[config.mk]
export PLATFORM = asap7
export DESIGN_NAME = float_slice_sequencer_flat
export DESIGN_NICKNAME = d
export VERILOG_FILES = /design/src/rtl/float_slice_if.sv /design/src/rtl/float_slice_sequencer.sv /design/src/flat_wrapper.sv
export SDC_FILE = /design/constraint.sdc
export NUM_CORES = 1
export LEC_CHECK = 0
export ABC_AREA = 1
export BUFFER_PORTS_ARGS = -buffer_cell BUFx2_ASAP7_75t_R
export CAP_MARGIN = 20
export CORE_ASPECT_RATIO = 1.75
export CORE_MARGIN = 2
export CORE_UTILIZATION = 37
export CORNER = WC
export CTS_BUF_LIST = BUFx8_ASAP7_75t_R
export CTS_CLUSTER_SIZE = 16
export DETAILED_ROUTE_END_ITERATION = 16
export MAX_ROUTING_LAYER = M5
export PLACE_DENSITY = 0.76
export SLEW_MARGIN = 10
export SYNTH_ARGS = -nofsm -noshare
export SYNTH_HDL_FRONTEND = slang
export SYNTH_SLANG_ARGS = --single-unit
[constraint.sdc]
# times in ps, capacitances in fF
create_clock -name clk -period 380 [get_ports clk]
set_input_delay 95 -clock clk [delete_from_list [all_inputs] [get_ports clk]]
set_output_delay 95 -clock clk [all_outputs]
set_load 0.5 [all_outputs]
[src/rtl/float_slice_if.sv]
// Handshake bundle between the slice sequencer, its float_mux and the downstream lane datapath.
// master: the sequencer side. slave: the environment around it.
interface float_slice_if #(
  parameter int WIDTH_IN  = 16,
  parameter int WIDTH_OUT = 4,
  parameter int FBITS     = 18
);
  localparam int SELW = $clog2(WIDTH_IN) - $clog2(WIDTH_OUT);

  logic [WIDTH_IN-1:0][FBITS-1:0] vec_in;
  logic                           vec_valid;
  logic                           vec_ready;
  logic [WIDTH_IN-1:0][FBITS-1:0] mux_in;
  logic [SELW-1:0]                mux_sel;
  logic                           slice_valid;
  logic [SELW-1:0]                slice_idx;
  logic                           slice_last;
  logic                           slice_ready;

  modport master (
    input  vec_in, vec_valid, slice_ready,
    output vec_ready, mux_in, mux_sel, slice_valid, slice_idx, slice_last
  );

  modport slave (
    output vec_in, vec_valid, slice_ready,
    input  vec_ready, mux_in, mux_sel, slice_valid, slice_idx, slice_last
  );
endinterface

[src/rtl/float_slice_sequencer.sv]
// Drives a registered float_mux so the pair behaves as an elastic wide-to-narrow converter.
// The mux output lags mux_sel by one cycle, hence the PRIME cycle after every capture.
module float_slice_sequencer #(
  parameter int WIDTH_IN  = 16,
  parameter int WIDTH_OUT = 4,
  parameter int FBITS     = 18
) (
  input  logic         clk,
  input  logic         rst_n,
  float_slice_if.master bus
);
  localparam int RATIO = WIDTH_IN / WIDTH_OUT;
  localparam int SELW  = $clog2(WIDTH_IN) - $clog2(WIDTH_OUT);
  localparam logic [SELW-1:0] LAST_IDX = SELW'(RATIO - 1);

  if (RATIO < 2 || (RATIO & (RATIO - 1)) != 0) begin : g_bad_ratio
    $error("float_slice_sequencer: WIDTH_IN/WIDTH_OUT must be a power of two >= 2");
  end

  typedef enum logic [1:0] {IDLE, PRIME, STREAM} state_t;

  state_t                         state;
  logic [WIDTH_IN-1:0][FBITS-1:0] cap_buf;
  logic [SELW-1:0]                idx;

  logic            last;
  logic            fire;
  logic            vec_rdy;
  logic            vfire;
  logic [SELW-1:0] sel;

  always_comb begin
    last    = (state == STREAM) && (idx == LAST_IDX);
    fire    = (state == STREAM) && bus.slice_ready;
    vec_rdy = (state == IDLE) || (fire && last);
    vfire   = vec_rdy && bus.vec_valid;
    sel     = '0;
    // Advance the select in the same cycle as the fire so the next slice is registered on time.
    if (state == STREAM) sel = (fire && !last) ? idx + 1'b1 : idx;
  end

  assign bus.vec_ready   = vec_rdy;
  assign bus.mux_in      = cap_buf;
  assign bus.mux_sel     = sel;
  assign bus.slice_valid = (state == STREAM);
  assign bus.slice_idx   = idx;
  assign bus.slice_last  = last;

  always_ff @(posedge clk or negedge rst_n) begin
    if (!rst_n) begin
      state   <= IDLE;
      cap_buf <= '0;
      idx     <= '0;
    end else begin
      case (state)
        IDLE: begin
          if (vfire) begin
            cap_buf <= bus.vec_in;
            idx     <= '0;
            state   <= PRIME;
          end
        end
        PRIME: state <= STREAM;
        STREAM: begin
          if (fire) begin
            if (!last) begin
              idx <= idx + 1'b1;
            end else if (vfire) begin
              cap_buf <= bus.vec_in;
              idx     <= '0;
              state   <= PRIME;
            end else begin
              state <= IDLE;
            end
          end
        end
        default: state <= IDLE;
      endcase
    end
  end
endmodule

[src/flat_wrapper.sv]
// flat-port wrapper written by rule: the top's interface ports become plain ports
module float_slice_sequencer_flat 
#(
  parameter int WIDTH_IN  = 16,
  parameter int WIDTH_OUT = 4,
  parameter int FBITS     = 18
)
  (clk, rst_n, bus_vec_in, bus_vec_valid, bus_slice_ready, bus_vec_ready, bus_mux_in, bus_mux_sel, bus_slice_valid, bus_slice_idx, bus_slice_last);
  float_slice_if #(.WIDTH_IN(WIDTH_IN), .WIDTH_OUT(WIDTH_OUT), .FBITS(FBITS)) bus_i ();
  input  logic clk;
  input  logic rst_n;
  input wire logic [$bits(bus_i.vec_in)-1:0] bus_vec_in;
  input wire logic [$bits(bus_i.vec_valid)-1:0] bus_vec_valid;
  input wire logic [$bits(bus_i.slice_ready)-1:0] bus_slice_ready;
  output wire logic [$bits(bus_i.vec_ready)-1:0] bus_vec_ready;
  output wire logic [$bits(bus_i.mux_in)-1:0] bus_mux_in;
  output wire logic [$bits(bus_i.mux_sel)-1:0] bus_mux_sel;
  output wire logic [$bits(bus_i.slice_valid)-1:0] bus_slice_valid;
  output wire logic [$bits(bus_i.slice_idx)-1:0] bus_slice_idx;
  output wire logic [$bits(bus_i.slice_last)-1:0] bus_slice_last;
  assign bus_i.vec_in = bus_vec_in;
  assign bus_i.vec_valid = bus_vec_valid;
  assign bus_i.slice_ready = bus_slice_ready;
  assign bus_vec_ready = bus_i.vec_ready;
  assign bus_mux_in = bus_i.mux_in;
  assign bus_mux_sel = bus_i.mux_sel;
  assign bus_slice_valid = bus_i.slice_valid;
  assign bus_slice_idx = bus_i.slice_idx;
  assign bus_slice_last = bus_i.slice_last;
  float_slice_sequencer #(.WIDTH_IN(WIDTH_IN), .WIDTH_OUT(WIDTH_OUT), .FBITS(FBITS)) u_core (.clk(clk), .rst_n(rst_n), .bus(bus_i));
endmodule
[asap7_excerpts/config.mk]
# Excerpt of asap7/config.mk
# The design's config.mk overrides what is set with ?=.
export DONT_USE_CELLS          = *x1p*_ASAP7* *xp*_ASAP7*
export DONT_USE_CELLS          += SDF* ICG*
export MIN_ROUTING_LAYER       ?= M2
export MIN_CLK_ROUTING_LAYER   ?= M4
export MAX_ROUTING_LAYER       ?= M7
[asap7_excerpts/tech.lef]
# Excerpt of asap7/lef/asap7_tech_1x_201209.lef
LAYER M1
  TYPE ROUTING ;
  DIRECTION VERTICAL ;
  PITCH 0.036 ;
  WIDTH 0.018 ;
END M1
LAYER M2
  TYPE ROUTING ;
  DIRECTION HORIZONTAL ;
  WIDTH 0.018 ;
  PITCH 0.045 0.036 ;
END M2
LAYER M3
  TYPE ROUTING ;
  DIRECTION VERTICAL ;
  PITCH 0.036 ;
  WIDTH 0.018 ;
END M3
LAYER M4
  TYPE ROUTING ;
  DIRECTION HORIZONTAL ;
  PITCH 0.048 ;
  WIDTH 0.024 ;
END M4
LAYER M5
  TYPE ROUTING ;
  DIRECTION VERTICAL ;
  PITCH 0.048 ;
  WIDTH 0.024 ;
END M5
LAYER M6
  TYPE ROUTING ;
  DIRECTION HORIZONTAL ;
  PITCH 0.064 ;
  WIDTH 0.032 ;
END M6
LAYER M7
  TYPE ROUTING ;
  DIRECTION VERTICAL ;
  PITCH 0.064 ;
  WIDTH 0.032 ;
  TYPE ROUTING ;
  DIRECTION VERTICAL ;
END M7
# Excerpt of asap7/lef/asap7sc7p5t_28_R_1x_220121a.lef
SITE asap7sc7p5t
  CLASS CORE ;
  SIZE 0.054 BY 0.270 ;
END asap7sc7p5t
[asap7_excerpts/setRC.tcl]
# Excerpt of asap7/setRC.tcl
# Resistance in kohm and capacitance in fF, per um of wire. Final timing uses extracted values instead.
set_layer_rc -layer M2 -resistance 4.62311E-02 -capacitance 1.84542E-01
set_layer_rc -layer M3 -resistance 3.63251E-02 -capacitance 1.53955E-01
set_layer_rc -layer M4 -resistance 2.03083E-02 -capacitance 1.89434E-01
set_layer_rc -layer M5 -resistance 1.93005E-02 -capacitance 1.71593E-01
set_layer_rc -layer M6 -resistance 1.18619E-02 -capacitance 1.76146E-01
set_layer_rc -layer M7 -resistance 1.25311E-02 -capacitance 1.47030E-01
set_wire_rc -signal -resistance 3.23151E-02 -capacitance 1.73323E-01
set_wire_rc -clock -resistance 5.13971E-02 -capacitance 1.44549E-01
[asap7_excerpts/cells.lib]
/* An excerpt, not the whole library; the values are those that the flow read. It holds, for a
   selection of cell families, the type with the most total area after synthesis (run 1). It also
   covers part of the worst setup path after synthesis (run 1). Some of that path's arcs have their
   delay table, in full. The other tables are samples, cut to their first index points. Units and
   nominal conditions, the same in each file, are given once. Other cells, attributes and tables are
   omitted. */
/* asap7/lib/NLDM/asap7sc7p5t_INVBUF_RVT_SS_nldm_220122.lib.gz */
library (asap7sc7p5t_INVBUF_RVT_SS_nldm_211120) {
  delay_model : table_lookup;
  capacitive_load_unit (1,ff);
  leakage_power_unit : "1pW";
  time_unit : "1ps";
  voltage_unit : "1V";
  nom_temperature : 100;
  nom_voltage : 0.63;
  operating_conditions (PVT_0P63V_100C) {
    process : 1;
    temperature : 100;
    voltage : 0.63;
  }
  lu_table_template (delay_template_7x7_x1) {
    variable_1 : input_net_transition;
    variable_2 : total_output_net_capacitance;
  }
  cell (BUFx2_ASAP7_75t_R) {
    area : 0.0729;
    leakage_power () {
      value : 1885.9;
    }
    pin (Y) {
      direction : output;
      function : "A";
    }
    pin (A) {
      direction : input;
      capacitance : 0.5065;
    }
  }
  cell (INVx1_ASAP7_75t_R) {
    area : 0.04374;
    leakage_power () {
      value : 707.158;
    }
    pin (Y) {
      direction : output;
      function : "!A";
    }
    pin (A) {
      direction : input;
      capacitance : 0.578766;
    }
  }
  cell (INVx2_ASAP7_75t_R) {
    area : 0.05832;
    pin (Y) {
      direction : output;
      function : "!A";
      timing () {
        related_pin : "A";
        timing_sense : negative_unate;
        timing_type : combinational;
        cell_fall (delay_template_7x7_x1) {
          index_1 ("5, 10, 20, 40, 80, 160, 320");
          index_2 ("1.44, 2.88, 5.76, 11.52, 23.04, 46.08, 92.16");
          values ( \
            "7.64839, 11.1772, 18.1694, 32.1173, 59.9632, 115.725, 227.122", \
            "9.46342, 13.0007, 20.0403, 33.9318, 61.8148, 117.44, 228.859", \
            "12.669, 16.7959, 23.8112, 37.7325, 65.6073, 121.241, 232.515", \
            "17.0873, 22.8326, 31.5101, 45.5291, 73.4547, 129.268, 240.304", \
            "23.0666, 31.2309, 43.3065, 60.842, 88.9141, 143.928, 254.577", \
            "31.041, 42.288, 59.2652, 84.1483, 119.386, 175.811, 286.956", \
            "41.5641, 57.5085, 81.2322, 115.708, 165.692, 236.708, 349.171" \
          );
        }
      }
    }
    pin (A) {
      direction : input;
      capacitance : 1.10936;
    }
  }
}
/* asap7/lib/NLDM/asap7sc7p5t_OA_RVT_SS_nldm_211120.lib.gz */
library (asap7sc7p5t_OA_RVT_SS_nldm_211120) {
  cell (OAI21x1_ASAP7_75t_R) {
    area : 0.11664;
    leakage_power () {
      value : 1909.21;
    }
    pin (Y) {
      direction : output;
      function : "(!A1 * !A2) + (!B)";
    }
    pin (A1) {
      direction : input;
      capacitance : 1.02824;
    }
    pin (A2) {
      direction : input;
      capacitance : 0.874367;
    }
    pin (B) {
      direction : input;
      capacitance : 1.16756;
    }
  }
}
/* asap7/lib/NLDM/asap7sc7p5t_SEQ_RVT_SS_nldm_220123.lib */
library (asap7sc7p5t_SEQ_RVT_SS_nldm_220123) {
  lu_table_template (delay_template_7x7) {
    variable_1 : input_net_transition;
    variable_2 : total_output_net_capacitance;
  }
  power_lut_template (passive_power_template_7x1) {
    variable_1 : input_transition_time;
  }
  cell (DFFASRHQNx1_ASAP7_75t_R) {
    area : 0.37908;
    leakage_power () {
      value : 4004.39;
    }
    pin (QN) {
      direction : output;
      function : "IQN";
      timing () {
        related_pin : "CLK";
        timing_sense : non_unate;
        timing_type : rising_edge;
        cell_rise (delay_template_7x7) {
          index_1 ("5, 10, 20, 40, 80, 160, 320");
          index_2 ("0.72, 1.44, 2.88, 5.76, 11.52, 23.04, 46.08");
          values ( \
            "75.4111, 83.5419, 97.0244, 119.339, 158.132, 232.379, 380.235", \
            "77.2531, 85.3986, 98.8772, 121.191, 159.987, 234.236, 382.081", \
            "80.9714, 89.1247, 102.605, 124.919, 163.711, 237.961, 385.814", \
            "87.9139, 96.0466, 109.524, 131.846, 170.7, 245.036, 392.446", \
            "98.813, 106.946, 120.426, 142.748, 181.592, 255.913, 403.476", \
            "114.235, 122.371, 135.837, 158.144, 196.988, 271.286, 418.959", \
            "135.732, 143.872, 157.338, 179.663, 218.5, 292.651, 440.443" \
          );
        }
      }
    }
    pin (CLK) {
      direction : input;
      capacitance : 0.433982;
      internal_power () {
        when : "(!D * !RESETN * !SETN * !QN)";
        rise_power (passive_power_template_7x1) {
          index_1 ("5, 10, 20");
          values ( \
            "0.212268, 0.210696, 0.208206" \
          );
        }
      }
    }
    pin (D) {
      direction : input;
      capacitance : 0.527811;
    }
    pin (RESETN) {
      direction : input;
      capacitance : 0.704025;
    }
    pin (SETN) {
      direction : input;
      capacitance : 1.02641;
    }
    ff (IQN,IQNN) {
      clear : "!SETN";
      clocked_on : "CLK";
      next_state : "!D";
      preset : "!RESETN";
    }
  }
}
/* asap7/lib/NLDM/asap7sc7p5t_SIMPLE_RVT_SS_nldm_211120.lib.gz */
library (asap7sc7p5t_SIMPLE_RVT_SS_nldm_211120) {
  lu_table_template (delay_template_7x7_x1) {
    variable_1 : input_net_transition;
    variable_2 : total_output_net_capacitance;
  }
  power_lut_template (power_template_7x7_x1) {
    variable_1 : input_transition_time;
    variable_2 : total_output_net_capacitance;
  }
  cell (NAND2x1_ASAP7_75t_R) {
    area : 0.08748;
    leakage_power () {
      value : 1019.9;
    }
    pin (Y) {
      direction : output;
      function : "(!A) + (!B)";
      internal_power () {
        related_pin : "B";
        rise_power (power_template_7x7_x1) {
          index_1 ("5, 10, 20");
          index_2 ("0.72, 1.44");
          values ( \
            "0.154834, 0.159677", \
            "0.148475, 0.154539", \
            "0.143537, 0.146808" \
          );
        }
      }
    }
    pin (A) {
      direction : input;
      capacitance : 0.924899;
    }
    pin (B) {
      direction : input;
      capacitance : 0.924444;
    }
  }
  cell (NAND2x2_ASAP7_75t_R) {
    area : 0.1458;
    pin (Y) {
      direction : output;
      function : "(!A) + (!B)";
      timing () {
        related_pin : "B";
        timing_sense : negative_unate;
        timing_type : combinational;
        cell_rise (delay_template_7x7_x1) {
          index_1 ("5, 10, 20, 40, 80, 160, 320");
          index_2 ("1.44, 2.88, 5.76, 11.52, 23.04, 46.08, 92.16");
          values ( \
            "12.5531, 17.464, 26.9056, 45.491, 82.4488, 156.264, 303.832", \
            "14.2328, 19.1879, 28.5666, 47.2106, 84.1938, 158.037, 305.62", \
            "17.7064, 22.496, 32.0957, 50.7864, 87.796, 161.614, 309.143", \
            "23.2688, 29.5775, 39.4848, 58.0699, 95.0399, 168.9, 316.62", \
            "31.0298, 39.5017, 52.8463, 73.075, 109.878, 183.916, 331.318", \
            "41.5587, 53.3511, 71.7059, 99.4374, 140.659, 214.052, 361.348", \
            "56.8336, 72.1431, 97.1598, 135.037, 192.07, 276.073, 422.826" \
          );
        }
      }
    }
    pin (A) {
      direction : input;
      capacitance : 1.79122;
    }
    pin (B) {
      direction : input;
      capacitance : 1.91095;
    }
  }
}
[After elaboration in Yosys (flattened, before gate mapping)]
Index checks and enable logic that the tools add are counted.
Storage, ports and cells
  flip-flop bits (word level): 292
  logic and storage cells: 52
Operators by class
  add/subtract/negate cells: 1
  eq/ne operators: 6
  multiplexer cells: 15
  reduce and logical (&&, ||, !) cells: 12
Operators with widths (number)
  $mux W288: 3
  $pmux W288 S2: 1
  $mux W2: 8
  $ne A2 B1 Y1 const B: 3
  $pmux W2 S3: 1
  $reduce_and A3 Y1: 2
  $logic_and A1 B1 Y1: 5
  $eq A2 B2 Y1 const B: 2
  $pmux W2 S2: 1
  $add A2 B1 Y2 const B: 1
  $eq A2 B1 Y1 const B: 1
  $logic_not A2 Y1: 1
  $reduce_and A2 Y1: 1
  $reduce_bool A2 Y1: 1
  $logic_not A1 Y1: 1
  $logic_or A1 B1 Y1: 1
  $mux W1: 1

[Logic depth before layout (Yosys ltp)]
Gate-level depths: netlist (run 1).
  depth in word-level cells: 9
  gate-level depth with buffers: 9
  depth with buffers taken out: 6

[Worst setup path before layout (run 1)]
OpenSTA, ideal clock, no wires.
  path type: register to output
  start: register u_core.state[1]
  end: output bus_vec_ready
  arrival: 319.1 ps
  required time: 285.0 ps
  setup slack: -34.1 ps
  stages on the path, launching flop included: 8
  path through: DFFASRHQNx1 > INVx2 > NAND2x2 > NOR2x2 > AOI21x1 > BUFx3 > BUFx3 > INVx1
Between the ends
  cells in the longest elaborated chain, start to end: 4
RTL lines
  start: declaration: RTL line float_slice_sequencer.sv:22  | state_t state;
  start signal: assignment: RTL line float_slice_sequencer.sv:51  | state <= IDLE;
  start signal: assignment: RTL line float_slice_sequencer.sv:60  | state <= PRIME;
  start signal: assignment: RTL line float_slice_sequencer.sv:63  | PRIME: state <= STREAM;
  $eq A2 B2 Y1: RTL line float_slice_sequencer.sv:33  | last = (state == STREAM) && (idx == LAST_IDX);
  $logic_and A1 B1 Y1: RTL line float_slice_sequencer.sv:33
  via bus_slice_last: RTL line flat_wrapper.sv:20  | output wire logic [$bits(bus_i.slice_last)-1:0] bus_slice_last;
  $logic_and A1 B1 Y1: RTL line float_slice_sequencer.sv:35  | vec_rdy = (state == IDLE) || (fire && last);
  $logic_or A1 B1 Y1: RTL line float_slice_sequencer.sv:35
  end: declaration: RTL line flat_wrapper.sv:15  | output wire logic [$bits(bus_i.vec_ready)-1:0] bus_vec_ready;
The timed path passes the listed nets, and every way through them passes these cells.

[Worst setup path after layout (run 1)]
  start: register u_core.state[1]
  end: output bus_mux_sel[1]
Between the ends
  cells in the longest elaborated chain, start to end: 6
RTL lines
  $eq A2 B2 Y1 *: RTL line float_slice_sequencer.sv:33, float_slice_sequencer.sv:34, float_slice_sequencer.sv:39
  $logic_and A1 B1 Y1: RTL line float_slice_sequencer.sv:33
  $logic_not A1 Y1: RTL line float_slice_sequencer.sv:39  | if (state == STREAM) sel = (fire && !last) ? idx + 1'b1 : idx;
  $logic_and A1 B1 Y1: RTL line float_slice_sequencer.sv:39
  $mux W2: RTL line float_slice_sequencer.sv:39
  $mux W2 *: RTL line float_slice_sequencer.sv:39
  end: declaration: RTL line flat_wrapper.sv:17  | output wire logic [$bits(bus_i.mux_sel)-1:0] bus_mux_sel;
Mark *: on every way between the ends. The rest lies on a longest branch, timed or not.

[Use of the excerpt's cells after synthesis (run 1)]
Cells by type
  DFFASRHQNx1: number 292, area of all instances 110.691 sq um
  NAND2x1: number 558, area of all instances 48.814 sq um
  OAI21x1: number 289, area of all instances 33.709 sq um
  INVx1: number 284, area of all instances 12.422 sq um
  BUFx2: number 59, area of all instances 4.301 sq um
  NAND2x2: number 23, area of all instances 3.353 sq um
  INVx2: number 13, area of all instances 0.758 sq um
  other types (12): number 57, area of all instances 6.532 sq um
  total: number 1575, area of all instances 220.581 sq um

[Slew, load and delay along the worst setup path after synthesis (run 1)]
OpenSTA, ideal clock, no wires.
Launch
  path type: register to output
  launch clock arrival: 0.0 ps
Arc by arc
  DFFASRHQNx1: pins CLK->QN, transitions rise->rise, slew at the input 0.0 ps, fanout 3, output load 3.32 fF, arc delay 98.5 ps, arrival at the output 98.5 ps
  INVx2: pins A->Y, transitions rise->fall, slew at the input 68.0 ps, fanout 2, output load 2.94 fF, arc delay 28.9 ps, arrival at the output 127.5 ps
  NAND2x2: pins B->Y, transitions fall->rise, slew at the input 30.5 ps, fanout 4, output load 4.15 fF, arc delay 30.5 ps, arrival at the output 158.0 ps
  NOR2x2: pins A->Y, transitions rise->fall, slew at the input 51.2 ps, fanout 2, output load 1.38 fF, arc delay 25.8 ps, arrival at the output 183.8 ps
  AOI21x1: pins A2->Y, transitions fall->rise, slew at the input 24.1 ps, fanout 2, output load 1.18 fF, arc delay 22.7 ps, arrival at the output 206.5 ps
  BUFx3: pins A->Y, transitions rise->rise, slew at the input 31.0 ps, fanout 10, output load 7.46 fF, arc delay 45.0 ps, arrival at the output 251.5 ps
  BUFx3: pins A->Y, transitions rise->rise, slew at the input 41.5 ps, fanout 10, output load 8.45 fF, arc delay 50.6 ps, arrival at the output 302.0 ps
  INVx1: pins A->Y, transitions rise->fall, slew at the input 46.2 ps, fanout 1, output load 0.50 fF, arc delay 17.1 ps, arrival at the output 319.1 ps
At the end point
  arrival: 319.1 ps
  required time: 285.0 ps
  setup slack: -34.1 ps

==> results.toml, run 1 <==
[critical_path]
r2r_cells = 13
regToRegSetupSlack_ps = -115
start_kind = "flip-flop"
crit_required_ps = 285
critPathKind = "reg -> out"
endpoint_kind = "primary output"
worst-path-max-fanout = 3
arrival_ps = 410
r2r-start = "u_core.state[1]"
timing.rr.end = "u_core.bus.mux_in[244]"

[finish]
antennaDiodeCount = 0
final_common_cell = "BUFx2"
seqCellArea_um2 = 111
final_net_count = 3113
drive_gt1_frac = 0.450
n_fill_cell = 2354
area_delta_synth_final_pct = 55.2
multi_input_area_um2 = 98.2
final_cell_mix = "BUFx2, NAND2x1, INVx1"

[sta]
hold_viol_final = 0
finalClockSkew_ps = 7.01
fin_setup_tns_ps = -24738
slew_viol_final = 0
rsz0062_at_grt = "true"
period_minus_slack_ps = 505
setup_viol = 298
slew_headroom = 0.474
min_period_over_period = 1.33
fmax_mhz = 1980
fin_ws_ps = -125
worstMarginPinSlew_ps = 168
whs_ps = 7.93

[clocking]
clk_pin_slew_ps = 23
clockBufferDepth = 3
clock_latency_ps = 117
htreeDepth = 2
cts_buffers = 35
cts_tree = "done"
cts_root_buffer = "BUFx8"
cts.sinks = 292

[route]
drt-total-wl_um = 7540
wl_m3_um = 3790
drc = 0
dr_wl_m4_um = 1050
first_pass_iters = 4
via_count = 19068
wl_m2_um = 2250
drt_iter0_drc = 233
antenna_left = 0
viasPerCell = 6.19
wl_per_cell_um = 2.45

[status]
status = "complete, but fails checks"
violations = "setup timing"

[worst_hold_path]
hold_depth = 3
min_path_type = "in -> reg"
min_from = "bus_vec_in[121]"
min_to = "u_core.bus.mux_in[121]"

[job]
cap_violations = 0

[place]
gp_congestion = 0.657
hpwl_um = 5340
port_buffers = 586

[pwr]
netSwitchingPower_uw = 1760
pwr-share-clk = 0.125
power_uw = 4470
pwr-share-seq = 0.293
comb_power_share = 0.582
p_leak_uw = 3.40
swShare = 0.394
ir_drop_mv = 4.49
p_int_uw = 2710
powerDensity_nw_per_um2 = 13100

[die]
dieArea_um2 = 815
start_util = 0.374
chipWidth_um = 22.5
coreArea_um2 = 590
dieHeight_um = 36.3
rows = 119
num_io_pins = 587

[yosys]
avgSynthCellArea_um2 = 0.140
syn_area_um2 = 221
yosysTopAreaCellShare = 0.502
postSynthCellCount = 1575
ys_ff_latch = 292
ys_warn_count = 1
seq_area_frac_synth = 0.502
synth_area_leaders = "DFFASRHQNx1, NAND2x1, OAI21x1"
yosysUniqueCellTypes = 19
synth_top_area_cell = "DFFASRHQNx1"

[global_route]
grt_max_degree = 63
grt_pass1_vias = 17554
grt_use_total = 0.132
grt_pass1_wl_um = 10400
grt_overflow_total = 0
==> layout make-up <==
| class | count | share of cell area |
|---|---|---|
| repair buffers | 1014 | 0.269 |
| inverters | 297 | 0.0387 |
| multi-input cells | 889 | 0.287 |
| well taps | 238 | 0.0203 |
| tie cells | 292 | 0.0373 |
| flip-flops and latches | 292 | 0.323 |
| clock buffers | 42 | 0.0215 |
| clock inverters | 18 | 0.00341 |
==> layer usage <==
metal	vias to the layer above	part of all wire	track usage
M7	-	0	-
M4	309	0.14	0.0519
M3	1616	0.50	0.207
M5	0	0.060	0.0418
M1	6850	-	-
M6	0	0	-
M2	10293	0.30	0.198
==> cell usage after synthesis (all sizes together) <==
| cell type | n |
|---|---|
| NAND3 | 1 |
| TIEHI | 1 |
| AOI21 | 5 |
| NAND2 | 581 |
| INV | 297 |
| OAI21 | 289 |
| NOR2 | 8 |
| AND3 | 2 |
| AND2 | 2 |
| BUF | 96 |
| DFFASRHQN | 292 |
| AO21 | 1 |
==> kinds of logic (layout without fill, tap and decap cells) <==
logic type / after synthesis / in the layout / synth area share
other cells: 1 / 292 / 0.000198
buf+inv: 393 / 1371 / 0.0996
compound gates: 295 / 295 / 0.156
flops: 292 / 292 / 0.502
simple gates: 594 / 594 / 0.243
==> repair_timing <==
item / CTS / global route
pin swaps: 5 / 35
hold buffers: 159 / 89
endpoints found under the hold margin: 201 / 89
resized for setup: 156 / 273
endpoints found under the setup margin: 297 / 382
setup buffers: 16 / 38
gates cloned: 24 / 21
==> worst max-delay path: stages (launching register included) <==
cell and delay, ps:
DFFASRHQNx1 108, BUFx3 43, NOR2x2 21, NAND2x2 17, NOR2x1 23, NOR2x1 24
NOR2x1 24, BUFx3 30
==> power by group through the flow <==
stage / Clock, uW / Sequential (uW) / Combinational [uW]
after global placement: 0 / 1320 / 1980
final: 559 / 1310 / 2610
after global routing: 590 / 1320 / 2730
after detailed placement: 0 / 1330 / 2010
after floorplan: 0 / 1310 / 1370
after CTS: 563 / 1310 / 2290
==> sequential cells by signal (all words and copies together) (netlist names) <==
signal and cells:
u_core.bus.slice_idx 2, u_core.bus.mux_in 288, u_core.state 2
==> per-stage QoR <==
| step | std cells | setup WS (ps) | cell area [um2] | utilization |
|---|---|---|---|---|
| global route | 3082 | -146 | 342 | 0.580 |
| CTS | 2940 | -132 | 315 | 0.535 |
| finish | 3082 | -125 | 342 | 0.580 |
| floorplan | 1866 | -12.1 | 234 | - |
| global placement | 2682 | -31.1 | 284 | 0.481 |
| detailed placement | 2682 | -35.7 | 284 | 0.481 |
==> worst max-delay path by stage <==
stage,start,to,slack (ps),cells past startpoint
global placement,u_core.state[0],u_core.bus.mux_in[242],-31,8
floorplan,u_core.state[1],bus_vec_ready,-12,7
global route,u_core.state[1],bus_mux_sel[1],-146,7
CTS,u_core.state[1],bus_mux_sel[1],-132,7
detailed placement,u_core.state[0],bus_mux_sel[1],-36,7
finish,u_core.state[1],bus_mux_sel[1],-125,7
Power figures use the tool's default switching activity.
==> run 2, diff against run 1 <==
--- a/config.mk
+++ b/config.mk
@@ -6,7 +6,6 @@
 export NUM_CORES = 1
 export LEC_CHECK = 0
 export ABC_AREA = 1
-export BUFFER_PORTS_ARGS = -buffer_cell BUFx2_ASAP7_75t_R
 export CAP_MARGIN = 20
 export CORE_ASPECT_RATIO = 1.75
 export CORE_MARGIN = 2
@@ -15,8 +14,9 @@
 export CTS_BUF_LIST = BUFx8_ASAP7_75t_R
 export CTS_CLUSTER_SIZE = 16
 export DETAILED_ROUTE_END_ITERATION = 16
-export MAX_ROUTING_LAYER = M5
-export PLACE_DENSITY = 0.76
+export DONT_BUFFER_PORTS = 1
+export PLACE_DENSITY = 0.66
+export SKIP_LAST_GASP = 1
 export SLEW_MARGIN = 10
 export SYNTH_ARGS = -nofsm -noshare
 export SYNTH_HDL_FRONTEND = slang
==> run 2 against run 1 <==
Clock skew increased by 0.36 ps. Final area decreased by 10%. First-iteration DRC count increased by 51%. Global-route usage decreased by 3.7 points. Worst setup slack improved by 8.0 ps. The flow still finishes with violations (setup timing). Largest cell class unchanged. Hold slack got worse by 0.14 ps. Total power decreased by 4.0%. Clock power decreased by 0.9%. Non-clock buffer count decreased by 489. Clock-buffer cell count unchanged. Register-to-register slack about the same.
==> results.toml, run 2 (same netlist as run 1, synthesis figures left out) <==
[status]
status = "complete, but fails checks"
violations = "setup timing"

[finish]
final_cell_mix = "NAND2x1, BUFx2, INVx1"
final_common_cell = "NAND2x1"
drive_gt1_frac = 0.283
utilization = 0.520
largest_reg_flops = 288
final_area_um2 = 307
area_delta_synth_final_pct = 39.1
antennaDiodeCount = 0
final_net_count = 2625

[die]
start_util = 0.374
chipWidth_um = 22.5
dieHeight_um = 36.3
dieArea_um2 = 815
num_io_pins = 587
rows = 119
coreArea_um2 = 590

[global_route]
grt_overflow_total = 0
grt_max_degree = 293
grt_use_total = 0.0955
grt_pass1_vias = 15348
grt_pass1_wl_um = 9760

[sta]
finalClockSkew_ps = 7.37
fmax_mhz = 2010
whs_ps = 7.79
slew_headroom = 0.200
period_minus_slack_ps = 497
setup_viol = 295
fin_ws_ps = -117
rsz0062_at_grt = "true"
worstMarginPinSlew_ps = 256
min_period_over_period = 1.31
hold_viol_final = 0
slew_viol_final = 0

[place]
gp_congestion = 0.589
hpwl_um = 4780
pre_cts_ws_ps = -45.6
placed_area_um2 = 240
port_buffers = 0

[route]
drt-total-wl_um = 7020
via_count = 16791
antenna_left = 0
wl_m2_um = 1920
wl_per_cell_um = 2.71
viasPerCell = 6.48
wl_m3_um = 3390
drc = 0
first_pass_iters = 5
drt_iter0_drc = 352
dr_wl_m4_um = 1270

[critical_path]
crit_path_top_delay_cell = "DFFASRHQNx1"
endpoint_kind = "flip-flop"
worst-path-max-fanout = 8
crit_path_max_incr_delay_ps = 95
start_kind = "flip-flop"
path_delay_family = "buffers and inverters"
worstPathCellList = "BUFx3 > NOR2x2 > BUFx2 > BUFx2 > NAND3x1 > AOI21x1 > BUFx3 > BUFx6f > BUFx12f > BUFx6f > BUFx12f > NAND2x1 > NAND2x1"
arrival_ps = 580
crit_required_ps = 464
critPathKind = "reg -> reg"
path_buf_inv = 8

[clocking]
htreeDepth = 2
cts_tree = "done"
cts_root_buffer = "BUFx8"
cts.sinks = 292
clock_latency_ps = 116
clk_pin_slew_ps = 24
clockBufferDepth = 3
cts_buffers = 36

[pwr]
ir_drop_mv = 4.81
p_int_uw = 2630
pwr-share-seq = 0.305
netSwitchingPower_uw = 1670
powerDensity_nw_per_um2 = 14000
swShare = 0.388
comb_power_share = 0.566
pwr-share-clk = 0.129
p_leak_uw = 2.98

[worst_hold_path]
min_path_type = "in -> reg"

[job]
cap_violations = 0
-- run 2: cell types whose count changed in the layout (fill, tap and decap cells not counted), moves of 11 or more --
cell,before,now
BUFx2,857,343
NAND2x1,381,507
NAND2x2,200,74
BUFx12f,72,108
BUFx3,28,17
-- run 2: area by class of cell --
type                    instances  area [um2]
inverters                     297        13.3
clock buffers                  42        7.35
tie cells                     292        12.8
fillers                      2455         283
repair buffers                525        63.8
flip-flops and latches        292         111
clock inverters                17       0.889
multi-input cells             889        91.0
well taps                     238        6.94
-- run 2: worst paths after layout --
check / start / end / slack (ps) / depth (start not counted)
max: u_core.state[1] / u_core.bus.mux_in[199] / -117 / 13
min: bus_vec_in[176] / u_core.bus.mux_in[176] / 8 / 3
max reg2reg: u_core.state[1] / u_core.bus.mux_in[199] / -117 / 13
min reg2reg: u_core.bus.mux_in[16] / u_core.bus.mux_in[16] / 97 / 3
max in group asynchronous: rst_n / u_core.bus.mux_in[139] / 104 / 4
min in group asynchronous: rst_n / u_core.bus.mux_in[285] / 29 / 3
-- run 2: tightest hold or removal path, cell delays in order --
cell	delay [ps]
BUFx2	24
NAND2x1	17
NAND2x1	12
-- run 2: per-stage QoR --
stage | total power [uW] | TNS [ps] | std cells
global route | 4460 | -30787 | 2592
floorplan | 2680 | -2142 | 1866
global placement | 2900 | -7822 | 2085
finish | 4300 | -25959 | 2592
CTS | 4100 | -19808 | 2526
detailed placement | 2930 | -8561 | 2085
-- run 2: power by group through the flow --
stage	Clock (uW)	Combinational, uW	Sequential (uW)
6_report	554	2430	1310
4_1_cts	561	2230	1310
2_1_floorplan	0	1370	1310
3_3_place_gp	0	1580	1320
5_1_grt	586	2550	1320
3_5_place_dp	0	1600	1330
-- run 2: timing repair --
item	in CTS	in global routing
gates resized for setup	265	157
cloned	39	19
hold buffers	307	15
setup buffers	39	40
pin swaps	225	20
setup endpoints to repair	296	296
endpoints found under the hold margin	580	74
-- run 2: per-layer routing --
| layer | global-route usage | vias up | part of all wire |
|---|---|---|---|
| M1 | - | 5872 | - |
| M2 | 0.172 | 9025 | 0.27 |
| M3 | 0.194 | 1574 | 0.48 |
| M4 | 0.0703 | 320 | 0.18 |
| M5 | 0.0345 | 0 | 0.062 |
| M6 | 0 | 0 | 0 |
| M7 | 0 | - | 0 |
==> run 3, diff against run 2 <==
--- a/config.mk
+++ b/config.mk
@@ -9,13 +9,14 @@
 export CAP_MARGIN = 20
 export CORE_ASPECT_RATIO = 1.75
 export CORE_MARGIN = 2
-export CORE_UTILIZATION = 37
+export CORE_UTILIZATION = 55
 export CORNER = WC
 export CTS_BUF_LIST = BUFx8_ASAP7_75t_R
 export CTS_CLUSTER_SIZE = 16
 export DETAILED_ROUTE_END_ITERATION = 16
 export DONT_BUFFER_PORTS = 1
-export PLACE_DENSITY = 0.66
+export MAX_ROUTING_LAYER = M5
+export PLACE_DENSITY = 0.87
 export SKIP_LAST_GASP = 1
 export SLEW_MARGIN = 10
 export SYNTH_ARGS = -nofsm -noshare
==> run 3 against run 2 <==
The flow still finishes with violations (setup timing). Clock power hardly changed. Worst setup slack worse by 6.2 ps. First-iteration DRC count is 44% higher. Sequential cell count stayed put. Sequential power hardly changed. Register-to-register slack better by 7 ps. Wire length is 24% higher. Clock-buffer cell count is 1 lower. Cell count is 5.5% higher. Core utilization is 29 points higher. Hold slack worse by 6.7 ps. Final area is 3.6% higher. Critical path type is now reg -> out.
==> results.toml, run 3 (same netlist as run 1, synthesis figures left out) <==
[status]
status = "complete, but fails checks"
violations = "setup timing"

[critical_path]
worstPathCellList = "INVx2 > NOR2x2 > BUFx6f > NAND2x2 > NOR2x2 > NOR2x1 > NOR2x1"
endpoint_kind = "primary output"
start_kind = "flip-flop"
path_buf_inv = 2
crit_path_top_delay_cell = "DFFASRHQNx1"
path_delay_family = "simple AND/OR/NAND/NOR gates"
crit_required_ps = 285
worst-path-stages = 7
arrival_ps = 408
worst-path-max-fanout = 3
r2r_cells = 13
critPathKind = "reg -> out"
crit_path_max_incr_delay_ps = 110

[sta]
setup_viol = 298
worstMarginPinSlew_ps = 264
slew_viol_final = 0
fmax_mhz = 1990
period_minus_slack_ps = 503
slew_headroom = 0.174
hold_viol_final = 0
finalClockSkew_ps = 7.26
rsz0062_at_grt = "true"
fin_ws_ps = -123
min_period_over_period = 1.32

[global_route]
grt_overflow_total = 0
grt.busiest_layer = "M3"
gr-usage-m4 = 0.111
grt_use_total = 0.200
grt_pass1_vias = 17239
gr-usage-m3 = 0.306
grt_max_degree = 293
m2_usage = 0.291
grt_pass1_wl_um = 11100

[clocking]
clock_latency_ps = 124
cts.sinks = 292
cts_tree = "done"
cts_buffers = 31
clk_pin_slew_ps = 27
cts_root_buffer = "BUFx8"
clockBufferDepth = 3
htreeDepth = 1

[finish]
final_common_cell = "BUFx2"
antennaDiodeCount = 0
drive_gt1_frac = 0.341
instances_no_fill = 2734
final_cell_mix = "BUFx2, NAND2x1, INVx1"
area_delta_synth_final_pct = 44.1
seqCellArea_um2 = 111
largest_reg_flops = 288
n_fill_cell = 971
final_net_count = 2809
multi_input_area_um2 = 91.6

[route]
drc = 0
via_count = 19889
first_pass_iters = 4
drt_iter0_drc = 506
antenna_left = 0
drt-total-wl_um = 8710
wl_per_cell_um = 3.19
viasPerCell = 7.27

[place]
port_buffers = 0
pre_cts_ws_ps = -35.8
hpwl_um = 4640
dp.cells = 2054
gp_congestion = 0.699

[pwr]
p_leak_uw = 3.13
powerDensity_nw_per_um2 = 13800
ir_drop_mv = 6.79

[die]
chipWidth_um = 19.1
dieHeight_um = 30.5
coreArea_um2 = 395
rows = 97
dieArea_um2 = 584
num_io_pins = 587
start_util = 0.559

[worst_hold_path]
min_path_type = "in -> async"

[job]
cap_violations = 0
==> run 3: changes by cell type in the layout (fill, tap and decap cells not counted), sizes merged <==
cell	change
BUF	+188
INV	-2
==> run 3: worst reg2reg max path: stages, from the launching register on <==
cell and delay [ps]:
DFFASRHQNx1 110, INVx2 25, NOR2x2 22, BUFx2 33
BUFx2 29, NAND3x1 20, AOI21x1 25, BUFx6f 32
BUFx6f 26, BUFx3 29, BUFx12f 34, BUFx4 55
NAND2x1 24, NAND2x1 17
==> run 3: final cells by class <==
| cell class | count | area share |
|---|---|---|
| clock buffer | 41 | 0.0226 |
| clock inverter | 15 | 0.00234 |
| inverter | 297 | 0.0417 |
| multi-input combinational | 889 | 0.288 |
| sequential | 292 | 0.348 |
| tap | 194 | 0.0178 |
| tie | 292 | 0.0402 |
| timing repair buffer | 714 | 0.239 |
==> run 3: what timing repair did <==
| action | in CTS | in global routing |
|---|---|---|
| setup buffers | 35 | 14 |
| hold buffers | 439 | 89 |
| endpoints found under the hold margin | 580 | 214 |
| pin swaps | 186 | 19 |
| cloned | 46 | 9 |
| resized for setup | 276 | 125 |
| setup endpoints to repair | 295 | 298 |
==> run 3: metrics by stage <==
| step | hold slack (ps) | total power, uW | cell area [um2] | utilization | TNS (ps) |
|---|---|---|---|---|---|
| 6_report | 1.10 | 4400 | 318 | 0.806 | -22604 |
| 5_1_grt | -3.15 | 4490 | 318 | 0.806 | -26686 |
| 4_1_cts | -59.6 | 4100 | 303 | 0.768 | -12943 |
| 3_5_place_dp | 74.6 | 2940 | 240 | 0.608 | -7618 |
| 3_3_place_gp | 75.7 | 2900 | 240 | 0.608 | -3914 |
| 2_1_floorplan | 66.8 | 2680 | 234 | - | -2142 |
==> run 3: worst paths after layout <==
kind	from	to	slack (ps)
hold reg to reg	u_core.bus.mux_in[205]	u_core.bus.mux_in[205]	101
max in group asynchronous	rst_n	u_core.bus.mux_in[136]	112
setup reg to reg	u_core.state[0]	u_core.bus.mux_in[51]	-110
hold / removal	rst_n	u_core.bus.mux_in[270]	1
setup / recovery	u_core.state[0]	bus_mux_sel[1]	-123
min in group clk	bus_vec_in[6]	u_core.bus.mux_in[6]	5
==> run 3: metal layers <==
metal,part of all wire,wire length (um)
M7,0,0
M6,0,0
M5,0.066,573
M4,0.22,1940
M3,0.47,4100
M2,0.24,2090
==> run 3: report_power, final <==
group	leakage [uW]	internal, uW	switching (uW)
clock	0.143	291	260
sequential	0.673	1200	140
combinational	2.31	1080	1420
